### config.mk
export PLATFORM = ihp-sg13g2
export DESIGN_NAME = hdlc_tx_sequencer
export DESIGN_NICKNAME = d
export VERILOG_FILES = /design/src/rtl/hdlc_pkg.sv /design/src/rtl/hdlc_crc16.sv /design/src/rtl/hdlc_tx_sequencer.sv
export SDC_FILE = /design/constraint.sdc
export NUM_CORES = 1
export LEC_CHECK = 0
export ABC_AREA = 0
export BUFFER_PORTS_ARGS = -buffer_cell sg13g2_buf_2
export CAP_MARGIN = 0
export CORE_UTILIZATION = 65
export CTS_BUF_LIST = sg13g2_buf_2
export DETAILED_ROUTE_END_ITERATION = 10
export GPL_TIMING_DRIVEN = 0
export HOLD_SLACK_MARGIN = 0.06
export PLACE_DENSITY_LB_ADDON = 0.08
export SETUP_SLACK_MARGIN = 0.1
export SYNTH_ARGS = -nofsm -noshare
export SYNTH_HDL_FRONTEND = slang
export SYNTH_SLANG_ARGS = --single-unit
### constraint.sdc
create_clock -name Clk -period 5.9 [get_ports Clk]
set_input_delay 0.59 -clock Clk [delete_from_list [all_inputs] [get_ports Clk]]
set_output_delay 0.59 -clock Clk [all_outputs]
set_load 0.05 [all_outputs]
### src/rtl/hdlc_pkg.sv
// Shared types and constants for the HDLC transmit path.
// HDLC_TX_FCS_EN adds the FCS state to the sequencer state encoding.
package hdlc_pkg;

   typedef enum logic [2:0] {
      IDLE,
      OPEN_FLAG,
      DATA,
`ifdef HDLC_TX_FCS_EN
      FCS,
`endif
      CLOSE_FLAG,
      ABORT
   } tx_state_t;

   localparam logic [7:0]  HDLC_FLAG  = 8'h7E;
   localparam logic [7:0]  HDLC_ABORT = 8'hFE;
   localparam logic [15:0] CRC_POLY   = 16'h8408;
   localparam logic [15:0] CRC_INIT   = 16'hFFFF;

endpackage

### src/rtl/hdlc_crc16.sv
// Bit-serial reflected CRC-16 (X.25 polynomial), one data bit per enabled cycle.
// Only instantiated when HDLC_TX_FCS_EN is defined.
module hdlc_crc16
   import hdlc_pkg::*;
(
   input  logic        clk_i,
   input  logic        rst_i,
   input  logic        clr_i,
   input  logic        en_i,
   input  logic        bit_i,
   output logic [15:0] crc_o
);

   logic [15:0] crc_q, crc_d;

   always_comb begin
      crc_d = crc_q;
      if (clr_i) begin
         crc_d = CRC_INIT;
      end else if (en_i) begin
         crc_d = (crc_q >> 1) ^ (((crc_q[0] ^ bit_i) == 1'b1) ? CRC_POLY : 16'h0000);
      end
   end

   always_ff @(posedge clk_i) begin
      if (rst_i) begin
         crc_q <= CRC_INIT;
      end else begin
         crc_q <= crc_d;
      end
   end

   assign crc_o = crc_q;

endmodule

### src/rtl/hdlc_tx_sequencer.sv
// HDLC transmit frame sequencer: flags, zero-stuffed data, optional FCS, abort and idle.
// Define HDLC_TX_FCS_EN to append the CRC-16/X.25 FCS after the data bytes.
//
// state      | meaning
// IDLE       | line idles at 1, waits for a start request
// OPEN_FLAG  | opening 0x7E, first buffer read issued
// DATA       | data bytes LSB first with zero insertion, next byte prefetched
// FCS        | ones-complemented CRC, low byte first (HDLC_TX_FCS_EN only)
// CLOSE_FLAG | closing 0x7E
// ABORT      | 0xFE abort pattern, then back to IDLE
module hdlc_tx_sequencer
   import hdlc_pkg::*;
#(
   parameter int BUF_DEPTH = 128,
   parameter int ADDR_W    = $clog2(BUF_DEPTH)
) (
   input  logic              Clk,
   input  logic              Rst,
   input  logic              Tx_Enable,
   input  logic              Tx_AbortFrame,
   input  logic [7:0]        Tx_FrameSize,
   output logic              Buf_RdEn,
   output logic [ADDR_W-1:0] Buf_RdAddr,
   input  logic [7:0]        Buf_RdData,
   output logic              Tx,
   output logic              Tx_ValidFrame,
   output logic              Tx_Done,
   output logic              Tx_AbortedTrans,
   output logic              Tx_SizeErr
);

   localparam logic [8:0] MAX_SIZE = 9'(BUF_DEPTH);

   tx_state_t   state_q, state_d;
   logic [2:0]  bit_cnt_q, bit_cnt_d;
   logic [7:0]  byte_idx_q, byte_idx_d;
   logic [7:0]  size_q, size_d;
   logic [7:0]  shift_q, shift_d;
   logic [7:0]  next_q, next_d;
   logic [2:0]  ones_q, ones_d;
   logic        rd_pend_q;
   logic        tx_q, tx_d;
   logic        valid_q, valid_d;
   logic        done_q, done_d;
   logic        aborted_q, aborted_d;
   logic        rej_q, rej_d;
   logic        size_err_q, size_err_d;

   logic        rd_en;
   logic [7:0]  rd_idx;
   logic        size_ok;
   logic        stuff;
   logic        cur_bit;
   logic [2:0]  ones_nxt;
   logic [7:0]  last_idx;
   tx_state_t   after_data;
   logic        crc_clr, crc_en;

`ifdef HDLC_TX_FCS_EN
   logic [15:0] crc_w;

   hdlc_crc16 u_crc (
      .clk_i (Clk),
      .rst_i (Rst),
      .clr_i (crc_clr),
      .en_i  (crc_en),
      .bit_i (shift_q[0]),
      .crc_o (crc_w)
   );
`endif

   assign size_ok = (Tx_FrameSize != 8'd0) && ({1'b0, Tx_FrameSize} <= MAX_SIZE);

   always_comb begin
      state_d    = state_q;
      bit_cnt_d  = bit_cnt_q;
      byte_idx_d = byte_idx_q;
      size_d     = size_q;
      shift_d    = shift_q;
      next_d     = rd_pend_q ? Buf_RdData : next_q;
      ones_d     = ones_q;
      tx_d       = 1'b1;
      valid_d    = (state_q != IDLE);
      done_d     = 1'b0;
      aborted_d  = aborted_q;
      rej_d      = 1'b0;
      size_err_d = rej_q;
      rd_en      = 1'b0;
      rd_idx     = 8'd0;
      crc_clr    = 1'b0;
      crc_en     = 1'b0;
      stuff      = (ones_q == 3'd5);
      cur_bit    = shift_q[0];
      last_idx   = (state_q == DATA) ? (size_q - 8'd1) : 8'd1;
`ifdef HDLC_TX_FCS_EN
      after_data = (state_q == DATA) ? FCS : CLOSE_FLAG;
      if (state_q == FCS) begin
         cur_bit = ~crc_w[{byte_idx_q[0], bit_cnt_q}];
      end
`else
      after_data = CLOSE_FLAG;
`endif
      ones_nxt = cur_bit ? (ones_q + 3'd1) : 3'd0;

      case (state_q)
         IDLE: begin
            // The line has just gone idle after a normally closed frame.
            done_d = valid_q & ~aborted_q;
            if (Tx_Enable) begin
               if (size_ok) begin
                  state_d    = OPEN_FLAG;
                  aborted_d  = 1'b0;
                  size_d     = Tx_FrameSize;
                  byte_idx_d = 8'd0;
                  bit_cnt_d  = 3'd0;
                  ones_d     = 3'd0;
                  crc_clr    = 1'b1;
               end else begin
                  rej_d = 1'b1;
               end
            end
         end
         OPEN_FLAG: begin
            tx_d      = HDLC_FLAG[bit_cnt_q];
            rd_en     = (bit_cnt_q == 3'd0);
            bit_cnt_d = bit_cnt_q + 3'd1;
            if (bit_cnt_q == 3'd7) begin
               state_d = DATA;
               shift_d = next_q;
               ones_d  = 3'd0;
            end
            if (Tx_AbortFrame) begin
               state_d   = ABORT;
               bit_cnt_d = 3'd0;
            end
         end
`ifdef HDLC_TX_FCS_EN
         DATA, FCS: begin
`else
         DATA: begin
`endif
            if (stuff) begin
               tx_d   = 1'b0;
               ones_d = 3'd0;
               // byte_idx past the last byte marks a stuffed zero owed after the final bit.
               if (byte_idx_q > last_idx) begin
                  state_d    = after_data;
                  bit_cnt_d  = 3'd0;
                  byte_idx_d = 8'd0;
               end
            end else begin
               tx_d      = cur_bit;
               ones_d    = ones_nxt;
               bit_cnt_d = bit_cnt_q + 3'd1;
               if (state_q == DATA) begin
                  shift_d = shift_q >> 1;
                  crc_en  = 1'b1;
                  if (bit_cnt_q == 3'd0 && byte_idx_q < last_idx) begin
                     rd_en  = 1'b1;
                     rd_idx = byte_idx_q + 8'd1;
                  end
               end
               if (bit_cnt_q == 3'd7) begin
                  if (byte_idx_q == last_idx) begin
                     if (ones_nxt == 3'd5) begin
                        byte_idx_d = byte_idx_q + 8'd1;
                     end else begin
                        state_d    = after_data;
                        byte_idx_d = 8'd0;
                     end
                  end else begin
                     byte_idx_d = byte_idx_q + 8'd1;
                     shift_d    = next_q;
                  end
               end
            end
            if (Tx_AbortFrame) begin
               state_d   = ABORT;
               bit_cnt_d = 3'd0;
            end
         end
         CLOSE_FLAG: begin
            tx_d      = HDLC_FLAG[bit_cnt_q];
            bit_cnt_d = bit_cnt_q + 3'd1;
            if (bit_cnt_q == 3'd7) begin
               state_d = IDLE;
            end
         end
         ABORT: begin
            tx_d      = HDLC_ABORT[bit_cnt_q];
            bit_cnt_d = bit_cnt_q + 3'd1;
            if (bit_cnt_q != 3'd0) begin
               aborted_d = 1'b1;
            end
            if (bit_cnt_q == 3'd7) begin
               state_d = IDLE;
            end
         end
         default: begin
            state_d = IDLE;
         end
      endcase
   end

   always_ff @(posedge Clk) begin
      if (Rst) begin
         state_q    <= IDLE;
         bit_cnt_q  <= 3'd0;
         byte_idx_q <= 8'd0;
         size_q     <= 8'd0;
         shift_q    <= 8'd0;
         next_q     <= 8'd0;
         ones_q     <= 3'd0;
         rd_pend_q  <= 1'b0;
         tx_q       <= 1'b1;
         valid_q    <= 1'b0;
         done_q     <= 1'b0;
         aborted_q  <= 1'b0;
         rej_q      <= 1'b0;
         size_err_q <= 1'b0;
      end else begin
         state_q    <= state_d;
         bit_cnt_q  <= bit_cnt_d;
         byte_idx_q <= byte_idx_d;
         size_q     <= size_d;
         shift_q    <= shift_d;
         next_q     <= next_d;
         ones_q     <= ones_d;
         rd_pend_q  <= rd_en;
         tx_q       <= tx_d;
         valid_q    <= valid_d;
         done_q     <= done_d;
         aborted_q  <= aborted_d;
         rej_q      <= rej_d;
         size_err_q <= size_err_d;
      end
   end

   assign Buf_RdEn        = rd_en;
   assign Buf_RdAddr      = ADDR_W'(rd_idx);
   assign Tx              = tx_q;
   assign Tx_ValidFrame   = valid_q;
   assign Tx_Done         = done_q;
   assign Tx_AbortedTrans = aborted_q;
   assign Tx_SizeErr      = size_err_q;

endmodule

**Yosys cells after proc, flatten, opt, wreduce, memory -nomap -nowiden**

Memory sizes are Yosys's and may differ from the RTL's. A register that Yosys moved wholly into a read port is not among the register bits.
Index checks and enable logic that the tools add are counted.

- Flip-flop bits (word level): 48
- Latch bits: 0
- Memory bits (writable): 0
- ROM bits: 16
- Input bits: 20
- Output and inout port bits: 13
- Memories: 2

Memories:

| name | depth | bits a word | rd ports | clocked after Yosys merged registers in | wr ports | RTL line | RTL |
|---|---|---|---|---|---|---|---|
| (name not given) | 8 | 1 | 1 | 1 | 0 | hdlc_tx_sequencer.sv:190 | `tx_d = HDLC_ABORT[bit_cnt_q];` |
| (name not given) | 8 | 1 | 1 | 1 | 0 | hdlc_tx_sequencer.sv:183 | `tx_d = HDLC_FLAG[bit_cnt_q];` |

- Add/sub/neg operators: 4
- Multiply operators: 0
- Div/mod/pow operators: 0
- $lt $le $gt $ge: 4
- Equal/unequal tests: 21
- Shift-type cells: 0
- Muxes and demuxes: 55
- Bitwise operators: 4
- Reductions and logical operators: 23

Operator list:

| kind | number |
|---|---|
| two-way mux 8 bit | 12 |
| two-way mux 3 bit | 23 |
| one-hot mux 8 bit (2 select lines) | 2 |
| one-hot mux 3 bit (4 select lines) | 2 |
| two-way mux 7 bit | 3 |
| equality test 3 bit (second input constant) | 4 |
| inequality test 4 bit (second input constant) | 3 |
| AND reduction 4 bit | 3 |
| inequality test 2 bit (second input constant) | 5 |
| two-way mux 1 bit | 9 |
| inequality test 3 bit (second input constant) | 3 |
| one-hot mux 3 bit (3 select lines) | 1 |
| nonzero test 3 bit | 3 |
| adder 8 x 1 -> 8 bit (second input constant) | 1 |
| equality test 8 bit | 1 |
| greater-than comparator 8 bit | 1 |
| less-or-equal comparator 8 bit (second input constant) | 1 |
| < comparator 8 bit | 1 |
| AND reduction 8 bit | 1 |
| nonzero test 8 bit | 1 |
| subtractor 8 x 1 -> 8 bit (second input constant) | 1 |
| adder 3 x 1 -> 3 bit (second input constant) | 2 |
| equality test 3 x 2 -> 1 bit (second input constant) | 2 |
| zero test 3 bit | 2 |
| other kinds (15) | 24 |

**Depth between registers and ports, before layout**

Gate-level depths: netlist of the first run.

- Word-level depth: 9
- Depth in mapped cells: 13
- Mapped depth without buffers: 9

**Worst setup path after synthesis of the first run**

OpenSTA, ideal clock, no wires.

- Kind: reg-to-output
- Start: register size_q[2]
- End: output port Buf_RdAddr[0]
- Arrival time: 1.966 ns
- Data required time: 5.310 ns
- Path slack: 3.344 ns
- Cell stages (with the launch flop): 13
- Path buffers: 4
- Cells stage by stage: dfrbpq_1 > buf_8 > or4_2 > buf_4 > nor2_1 > nor2_1 > a221oi_1 > a22oi_1 > buf_4 > a221oi_1 > nand3_1 > buf_4 > nor3_1

- Word-level cells in the longest chain between the ends: 7

RTL lines:

| element | RTL line | RTL |
|---|---|---|
| start, declared | hdlc_tx_sequencer.sv:37 | `logic [7:0] size_q, size_d;` |
| start signal, assigned | hdlc_tx_sequencer.sv:225 | `size_q <= size_d;` |
| subtractor 8 x 1 -> 8 bit | hdlc_tx_sequencer.sv:94 | `last_idx = (state_q == DATA) ? (size_q - 8'd1) : 8'd1;` |
| two-way mux 8 bit | hdlc_tx_sequencer.sv:94 |  |
| < comparator 8 bit | hdlc_tx_sequencer.sv:158 | `if (bit_cnt_q == 3'd0 && byte_idx_q < last_idx) begin` |
| logical AND 1 bit | hdlc_tx_sequencer.sv:158 |  |
| two-way mux 7 bit | hdlc_tx_sequencer.sv:158 |  |
| two-way mux 7 bit | hdlc_tx_sequencer.sv:142 | `if (stuff) begin` |
| two-way mux 7 bit | hdlc_tx_sequencer.sv:105 | `case (state_q)` |
| end, declared | hdlc_tx_sequencer.sv:23 | `output logic [ADDR_W-1:0] Buf_RdAddr,` |

Every way passes these cells.

**Worst setup path after layout of the first run**

- Start: register state_q[0]
- End: output port Buf_RdEn

- Word-level cells in the longest chain between the ends: 7
- Elaborated cells on any way between the ends: 8

RTL lines:

| element | RTL line | RTL |
|---|---|---|
| start, declared | hdlc_tx_sequencer.sv:34 | `tx_state_t state_q, state_d;` |
| start signal, assigned | hdlc_tx_sequencer.sv:222 | `state_q <= state_d;` |
| equality test 3 x 2 -> 1 bit | hdlc_tx_sequencer.sv:94, hdlc_tx_sequencer.sv:105, hdlc_tx_sequencer.sv:155 |  |
| two-way mux 8 bit | hdlc_tx_sequencer.sv:94 |  |
| < comparator 8 bit | hdlc_tx_sequencer.sv:158 |  |
| logical AND 1 bit | hdlc_tx_sequencer.sv:158 |  |
| two-way mux 1 bit | hdlc_tx_sequencer.sv:158 |  |
| two-way mux 1 bit | hdlc_tx_sequencer.sv:142 |  |
| one-hot mux 1 bit (2 select lines) (*) | hdlc_tx_sequencer.sv:105 |  |
| end, declared | hdlc_tx_sequencer.sv:22 | `output logic Buf_RdEn,` |

Every way passes the cells marked *; elsewhere a longest branch is shown, timed or not.

==> impl_metrics.ini, run 1 <==
[worst_setup_path]
critPathArrivalTime_ns = 2.75
cp_data_required_time_ns = 5.31
end_kind = output port
crit_cells = 15
crit_fanout = 8
cp-start-kind = register
ff2ff_path_depth = 14
cp_slowest_stage_delay_ns = 0.28
path_buf_inv = 6
path_class = register to output port
r2r_slack_ns = 3.49
crit_chain = buf_4 > buf_1 > nor2_1 > nand2_2 > buf_8 > buf_1 > o21ai_1 > nand3_1 > nand3b_1 > a221oi_1 > nand3_1 > buf_4 > o21ai_1 > nor2b_1 > buf_2
crit_path_top_delay_cell = a221oi_1
crit_family = simple AND/OR/NAND/NOR gates

[sta]
final.setup.worst_slack_ns = 2.56
period_minus_slack_ns = 3.34
hold_violations = 0
fin_skew_ns = 0.00739
max_freq_mhz = 299
slew_headroom = 0.841
fanout_violations = 0
rsz0062_at_grt = false
fin_setup_tns_ns = 0
worst_pin_slew_ns = 0.400
slew_violations = 0
finalSetupViolCount = 0
finalCritPeriodShare = 0.566

[place]
post-place-ws_ns = 2.93
dpl.cell_count = 559
dpl-instance-area_um2 = 7170
portBuffers = 30
gp_congestion = 0.484
dp_hpwl_um = 9660

[finish]
antennaDiodeCount = 0
fin_nets = 590
fin_cells = 574
final_area_um2 = 7290
area_delta_synth_final_pct = 13.7
fillCellCount = 404
finish.utilization = 0.780
drive_gt1_frac = 0.125

[routing]
drt-initial-drc-count = 240
wirelength_um = 12200
wl_metal2_um = 6190
dr_total_vias = 3442
metal4WireLength_um = 579
ant_nets = 0
wl_metal3_um = 5360
vias_per_cell = 6.00
drcViolationCount = 0
wl_per_cell_um = 21.2
first_pass_iters = 4

[cts]
cts.path.max_buffers = 2
clk_pin_slew_ns = 0.08
clkSinkCount = 50
ctsResizeCount = 0
clock_latency_ns = 0.26
cts.htree.levels = 3
cts-root-buf = buf_2
numCtsBuffers = 9
cts_setup_buffers = 0
cts_tree = done
postCtsHoldBufs = 0

[yosys]
syn-cell-area_um2 = 6410
synth_warnings = 1
synth_common_cells = a21oi_1, nand2_1, dfrbpq_1, o21ai_1, inv_1
ys_types = 39
yosysSeqAreaShare = 0.382
synthTopCellsByArea = dfrbpq_1, a21oi_1, nand2_1, o21ai_1, nand3_1
syn-instance-count = 461
ys.flop_type = dfrbpq_1
avgSynthCellArea_um2 = 13.9
synth.top_cell.area_share = 0.382
yosysTopAreaCell = dfrbpq_1
synth.ff_latch_count = 50
yosysMostFrequentCell = a21oi_1

[global_route]
use_metal4 = 0.000522
antenna_found_initial = 0
grt_max_degree = 9
first_global_vias = 3378
grt-busiest-layer = Metal2
grt_pass1_wl_um = 19600
grtUsagemetal2 = 0.240
grt.total_usage = 0.0949
overflow = 0
grt_use_metal3 = 0.149

[floorplanning]
rows = 25
tap_cells = 0
boundaryPins = 33
die_y_um = 134
die-area_um2 = 18000
core_area_um2 = 9340
die_w_um = 134
start_util = 0.686

[power_and_ir_drop]
vdd_drop_max_uv = 969
total_leakage_power_nw = 171
power_density_nw_per_um2 = 94.2

[worst_hold_path]
min_path_type = register to register
worstHoldPathCells = 1

[flow_run]
max_cap_viol_count = 0

[outcome]
outcome = complete, no violations
cells by family after synthesis:
kind of cell	after synthesis	synth area share
AO/OA/AOI/OAI	122	0.188
flip-flops	50	0.382
XOR/XNOR	4	0.00906
other	1	0.00113
AND/OR/NAND/NOR	199	0.278
buffers and inverters	74	0.110
multiplexers	11	0.0311
state kept, by name (all words and copies together), names as in the netlist, named ones only:
name / count
Tx: 1
Tx_AbortedTrans: 1
Tx_Done: 1
Tx_SizeErr: 1
Tx_ValidFrame: 1
bit_cnt_q: 3
byte_idx_q: 8
next_q: 8
ones_q: 3
rd_pend_q: 1
rej_q: 1
shift_q: 8
size_q: 8
state_q: 3
area by class of cell:
cell class                 count  area [um^2]  area share
timing repair buffer          49          410      0.0563
multi-input combinational    336         3250       0.445
clock inverter                 6         32.7     0.00448
tie                           50          363      0.0498
clock buffer                   9         81.6      0.0112
buffer                        37          503      0.0690
inverter                      37          203      0.0279
sequential                    50         2450       0.336
placed cells by master (no fill, tap or decap), types with 3 or more instances in the layout:
master and instances:
buf_1 37, dfrbpq_1 50, and2_1 4, nand2_1 52
buf_8 5, o21ai_1 40, nor2b_1 13, nor4_1 5
a221oi_1 4, tiehi 50, nand2b_1 21, nor2_1 33
a22oi_1 5, nor3_1 9, nand4_1 6, nor4_2 3
mux2_1 11, or2_1 5, buf_4 10, a21oi_1 55
inv_1 42, nand3_1 28, xnor2_1 3, a21o_1 16
and3_1 3, nand3b_1 7, buf_2 41
worst paths after layout:
path                                end               startpoint
setup / recovery               Buf_RdEn  state_q[0]$_SDFFE_PP0P_
hold / removal    Tx_SizeErr$_SDFF_PP0_         rej_q$_SDFF_PP0_
setup reg to reg   rd_pend_q$_SDFF_PP0_  state_q[0]$_SDFFE_PP0P_
hold reg to reg   Tx_SizeErr$_SDFF_PP0_         rej_q$_SDFF_PP0_
routing by layer:
layer | part of all wire | up-vias
Metal5 | 0.0031 | -
Metal4 | 0.048 | 5
Metal3 | 0.44 | 114
Metal2 | 0.51 | 1555
Metal1 | - | 1768
power breakdown:
part | switching [mW] | total [mW] | internal [mW]
Sequential | 0.00468 | 0.474 | 0.470
Clock | 0.0727 | 0.106 | 0.0334
Combinational | 0.0615 | 0.106 | 0.0444
per-stage QoR:
stage | hold slack, ns | power (mW)
floorplan | 0.246 | 0.561
global placement | 0.260 | 0.581
detailed placement | 0.274 | 0.588
CTS | 0.303 | 0.687
global route | 0.315 | 0.711
finish | 0.303 | 0.686
Power figures use the tool's default switching activity.
==> run 2: changes to the inputs <==
Settings changed: ABC_AREA 0 to 1, CORE_UTILIZATION 65 to 54.
Clock period 5.9 ns to 2.8 ns, I/O delays scaled along.
==> impl_metrics.ini, run 2 <==
[outcome]
outcome = complete, no violations

[yosys]
synth.top_cell.area_share = 0.463
synth.ff_latch_count = 50
synth_warnings = 1
yosysMostFrequentCell = nand2_1
synthTopCellsByArea = dfrbpq_1, nand2_1, a21oi_1, inv_1, o21ai_1
ys_types = 31
yosysSeqAreaShare = 0.463
syn-cell-area_um2 = 5290
avgSynthCellArea_um2 = 13.8
yosysTopAreaCell = dfrbpq_1
syn-instance-count = 384
ys.flop_type = dfrbpq_1
synth_common_cells = nand2_1, inv_1, dfrbpq_1, a21oi_1, nor2_1

[worst_setup_path]
crit_path_top_delay_cell = dfrbpq_1
cpMostUsedCell = buf_2
ff2ff_path_depth = 19
path_buf_inv = 5
critPathArrivalTime_ns = 2.10
cp_data_required_time_ns = 2.52
crit_fanout = 8
crit_family = simple AND/OR/NAND/NOR gates
cp-start-kind = register
crit_chain = nor2_2 > nand2_2 > inv_2 > buf_2 > buf_2 > nand3_1 > nand2_1 > inv_1 > a21oi_1 > nor2b_2 > nand4_1 > nand2b_1 > nor2_1 > buf_2
end_kind = output port
crit_cells = 14
path_class = register to output port
cp_slowest_stage_delay_ns = 0.27

[routing]
first_pass_iters = 4
vias_per_cell = 5.46
wl_metal3_um = 4250
dr_total_vias = 2680
ant_nets = 0
metal4WireLength_um = 415
drt-initial-drc-count = 199
wirelength_um = 9730
wl_metal2_um = 5030
wl_per_cell_um = 19.8
drcViolationCount = 0

[place]
dpl.cell_count = 475
portBuffers = 32
dp_hpwl_um = 7770
gp_congestion = 0.460
dpl-instance-area_um2 = 6000
post-place-ws_ns = 0.403

[power_and_ir_drop]
intPower_mw = 1.73
share_seq_of_total_power = 0.466
total_leakage_power_nw = 214
vdd_drop_max_uv = 3790
comb_power_share = 0.451
power_switching_mw = 1.04
swShare = 0.376
p_total_mw = 2.77
p_clk_frac = 0.082
power_density_nw_per_um2 = 452

[sta]
fin_skew_ns = 0.0168
hold_ws_ns = 0.189
slew_violations = 0
hold_violations = 0
period_minus_slack_ns = 2.38
fanout_violations = 0
worst_pin_slew_ns = 0.260
finalCritPeriodShare = 0.849
final.setup.worst_slack_ns = 0.422
rsz0062_at_grt = false
fin_setup_tns_ns = 0
max_freq_mhz = 421
slew_headroom = 0.896
finalSetupViolCount = 0

[global_route]
grt-busiest-layer = Metal2
antenna_found_initial = 0
grt_pass1_wl_um = 16000
grt_max_degree = 9
grt.total_usage = 0.0783
first_global_vias = 2755
overflow = 0
grtUsagemetal2 = 0.199
use_metal4 = 0.00263
grt_use_metal3 = 0.120

[cts]
clock_latency_ns = 0.27
cts.htree.levels = 3
numCtsBuffers = 9
cts-root-buf = buf_2
cts.path.max_buffers = 2
cts_tree = done
clkSinkCount = 50
clk_pin_slew_ns = 0.08

[finish]
drive_gt1_frac = 0.141
antennaDiodeCount = 0
fin_nets = 507
area_delta_synth_final_pct = 16.0
fin_cells = 491
final_area_um2 = 6130
final_common_cell = inv_1
finish.utilization = 0.659
fillCellCount = 525
final_cell_mix = inv_1, nand2_1, dfrbpq_1, tiehi, buf_2

[worst_hold_path]
worstHoldPathCells = 3
min_path_type = input pin to register

[floorplanning]
die_w_um = 134
rows = 25
core_area_um2 = 9300
tap_cells = 0
die_y_um = 134
die-area_um2 = 17900
boundaryPins = 33
start_util = 0.568

[flow_run]
max_cap_viol_count = 0
## run 2: cell types whose count changed after synthesis, sizes merged, moves of 7 or more
cell / before / now
buf: 37 / 11
inv: 37 / 56
nand2b: 21 / 6
a21o: 17 / 4
a21oi: 56 / 43
nand2: 54 / 67
mux2: 11 / 0
o21ai: 40 / 29
xnor2: 3 / 13
nor3: 9 / 18
nand3: 28 / 21
## run 2: cell families after synthesis
kind of cell | Yosys count | share of synthesized area
flops | 50 | 0.463
other cells | 1 | 0.00137
compound gates | 78 | 0.138
xor+xnor | 14 | 0.0384
simple gates | 174 | 0.283
buf+inv | 67 | 0.0755
## run 2: worst paths after layout
check                          start                         end  slack [ns]
max          state_q[2]$_SDFFE_PP0P_               Buf_RdAddr[0]        0.42
min                        Tx_Enable            rej_q$_SDFF_PP0_        0.19
max reg2reg  state_q[2]$_SDFFE_PP0P_  byte_idx_q[3]$_SDFFE_PP0P_        0.55
min reg2reg         rej_q$_SDFF_PP0_       Tx_SizeErr$_SDFF_PP0_        0.27
## run 2: layout make-up
type / count / area, um^2 / area share
plain buffers: 11 / 85.3 / 0.0139
inverters: 56 / 314 / 0.0512
tie cells: 50 / 363 / 0.0592
clock buffers: 9 / 81.6 / 0.0133
flip-flops and latches: 50 / 2450 / 0.400
multi-input cells: 266 / 2430 / 0.396
repair buffers: 43 / 374 / 0.0610
clock inverters: 6 / 32.7 / 0.00533
## run 2: worst reg2reg max path, delay by kind of cell (launching register included)
kind | cells | stage delay (ns)
flip-flops | 1 | 0.27
buffers and inverters | 7 | 0.79
AO/OA/AOI/OAI | 2 | 0.18
AND/OR/NAND/NOR | 10 | 0.88
## run 2: timing repair
action / 4_1_cts / 5_1_grt
gates cloned: 0 / 0
gates resized for setup: 0 / 2
endpoints found under the setup margin: 1 / 7
setup buffers: 1 / 0
hold endpoints to repair: 0 / 0
hold buffers: 0 / 0
## run 2: layer usage
metal | part of all wire | vias to the layer above
Metal4 | 0.043 | 5
Metal1 | - | 1445
Metal5 | 0.0026 | -
Metal2 | 0.52 | 1177
Metal3 | 0.44 | 53
## run 2: power by group through the flow
stage	clock [mW]	sequential, mW	combinational (mW)
global route	0.263	1.30	1.39
CTS	0.236	1.29	1.24
detailed placement	0	1.32	1.22
finish	0.228	1.29	1.25
global placement	0	1.31	1.17
floorplan	0	1.32	0.906
==> run 3: changes to the inputs <==
Settings changed: ABC_AREA 1 to 0, CORE_UTILIZATION 54 to 62.
Clock period 2.8 ns to 2.35 ns, I/O delays scaled along.
==> impl_metrics.ini, run 3 (synthesis gave the netlist of run 1 again) <==
[outcome]
outcome = finished with violations
violations = setup timing

[worst_setup_path]
crit_fanout = 5
cp_data_required_time_ns = 2.12
path_class = register to output port
cp-start-kind = register
end_kind = output port
critPathArrivalTime_ns = 2.38

[floorplanning]
die_w_um = 137
die_y_um = 137
rows = 26
core_area_um2 = 9950
boundaryPins = 33
die-area_um2 = 18700
start_util = 0.644
tap_cells = 0

[global_route]
overflow = 0
grt_pass1_wl_um = 21800
grt.total_usage = 0.102
grt_max_degree = 9
first_global_vias = 3659
antenna_found_initial = 0

[place]
portBuffers = 30
gp_congestion = 0.474
dp_hpwl_um = 9410
post-place-ws_ns = -0.285
dpl-instance-area_um2 = 7170

[cts]
numCtsBuffers = 9
clkSinkCount = 50
cts-root-buf = buf_2
cts.htree.levels = 3
clk_pin_slew_ns = 0.08
cts_tree = done
clock_latency_ns = 0.26
cts.path.max_buffers = 2
postCtsHoldBufs = 0

[sta]
finalSetupViolCount = 29
fanout_violations = 0
hold_violations = 0
final.setup.worst_slack_ns = -0.269
fin_skew_ns = 0.0109
slew_violations = 0
max_freq_mhz = 382
slew_headroom = 0.861
fin_setup_tns_ns = -3.10
worst_pin_slew_ns = 0.349
rsz0062_at_grt = true
period_minus_slack_ns = 2.62
finalCritPeriodShare = 1.11

[finish]
fillCellCount = 376
final_common_cell = buf_1
area_delta_synth_final_pct = 29.0
antennaDiodeCount = 0
drive_gt1_frac = 0.189
finish.utilization = 0.831
final_area_um2 = 8270
fin_nets = 647
final_cell_mix = buf_1, nand2_1, tiehi

[power_and_ir_drop]
p_clk_frac = 0.149
power_density_nw_per_um2 = 220
power_switching_mw = 0.389
intPower_mw = 1.43
swShare = 0.214
vdd_drop_max_uv = 3250
share_seq_of_total_power = 0.653
p_total_mw = 1.82
comb_power_share = 0.198
total_leakage_power_nw = 173

[routing]
maxUsedRoutingLayer = Metal5
dr_total_vias = 3920
metal4WireLength_um = 1640
ant_nets = 0
drt-initial-drc-count = 339
wl_per_cell_um = 23.3
wl_metal2_um = 6930
first_pass_iters = 4
wirelength_um = 14700
drcViolationCount = 0
vias_per_cell = 6.21
wl_metal3_um = 6090

[worst_hold_path]
min_path_type = input pin to register

[flow_run]
max_cap_viol_count = 0
## run 3: changes by cell type in the layout (fill, tap and decap cells not counted), sizes merged, moves of 6 or more
cell and delta:
a21o +13, nand3b +6, xnor2 -10, nand3 +7, nand2 -13, o21ai +11
inv -19, nor3 -9, mux2 +11, buf +89, a21oi +13, nand2b +15
## run 3: per-layer routing
layer | up-vias | GRT usage
Metal1 | 1889 | -
Metal2 | 1744 | 0.261
Metal3 | 283 | 0.153
Metal4 | 4 | 0.00684
Metal5 | - | 0
## run 3: critical path: stages (launching register included)
cell and delay, ns:
dfrbpq_1 0.20, buf_8 0.07, or4_2 0.23, buf_8 0.09, nor2_2 0.09, buf_1 0.10
buf_1 0.08, buf_1 0.08, buf_2 0.09, nand2b_1 0.12, a21oi_2 0.10, nor2_2 0.04
a221oi_1 0.16, nand3_1 0.13, buf_4 0.11, o21ai_1 0.16, nor2b_2 0.17, buf_8 0.10
## run 3: final cells by class
type | instances | area [um^2] | share of cell area
plain buffers | 37 | 548 | 0.0663
clock buffers | 9 | 81.6 | 0.00987
clock inverters | 6 | 32.7 | 0.00395
inverters | 37 | 203 | 0.0246
multi-input cells | 336 | 3370 | 0.408
flip-flops and latches | 50 | 2460 | 0.297
tie cells | 50 | 363 | 0.0439
repair buffers | 106 | 1210 | 0.147
## run 3: stage by stage
stage	cells	hold WS, ns
after global routing	631	0.0998
after detailed placement	559	0.264
after floorplan	510	0.246
final	631	0.128
after global placement	540	0.260
after CTS	615	0.118
## run 3: final timing paths
kind	slack, ns	from	end	cells after the start
max	-0.27	size_q[2]$_SDFFE_PP0P_	Buf_RdEn	17
min	0.13	Tx_Enable	rej_q$_SDFF_PP0_	3
max reg2reg	-0.20	size_q[1]$_SDFFE_PP0P_	state_q[0]$_SDFFE_PP0P_	22
min reg2reg	0.29	rej_q$_SDFF_PP0_	Tx_SizeErr$_SDFF_PP0_	1
## run 3: power groups by stage
stage / clock network (mW) / logic (mW) / registers, mW
global placement: 0 / 0.244 / 1.22
floorplan: 0 / 0.189 / 1.22
CTS: 0.275 / 0.312 / 1.19
finish: 0.272 / 0.360 / 1.19
global route: 0.307 / 0.385 / 1.19
detailed placement: 0 / 0.258 / 1.22
## run 3: what timing repair did
action | in CTS | in global routing
pin swaps | 21 | 21
endpoints found under the hold margin | 0 | 0
cloned | 0 | 0
resized for setup | 49 | 35
setup buffers | 41 | 16
setup endpoints to repair | 18 | 31
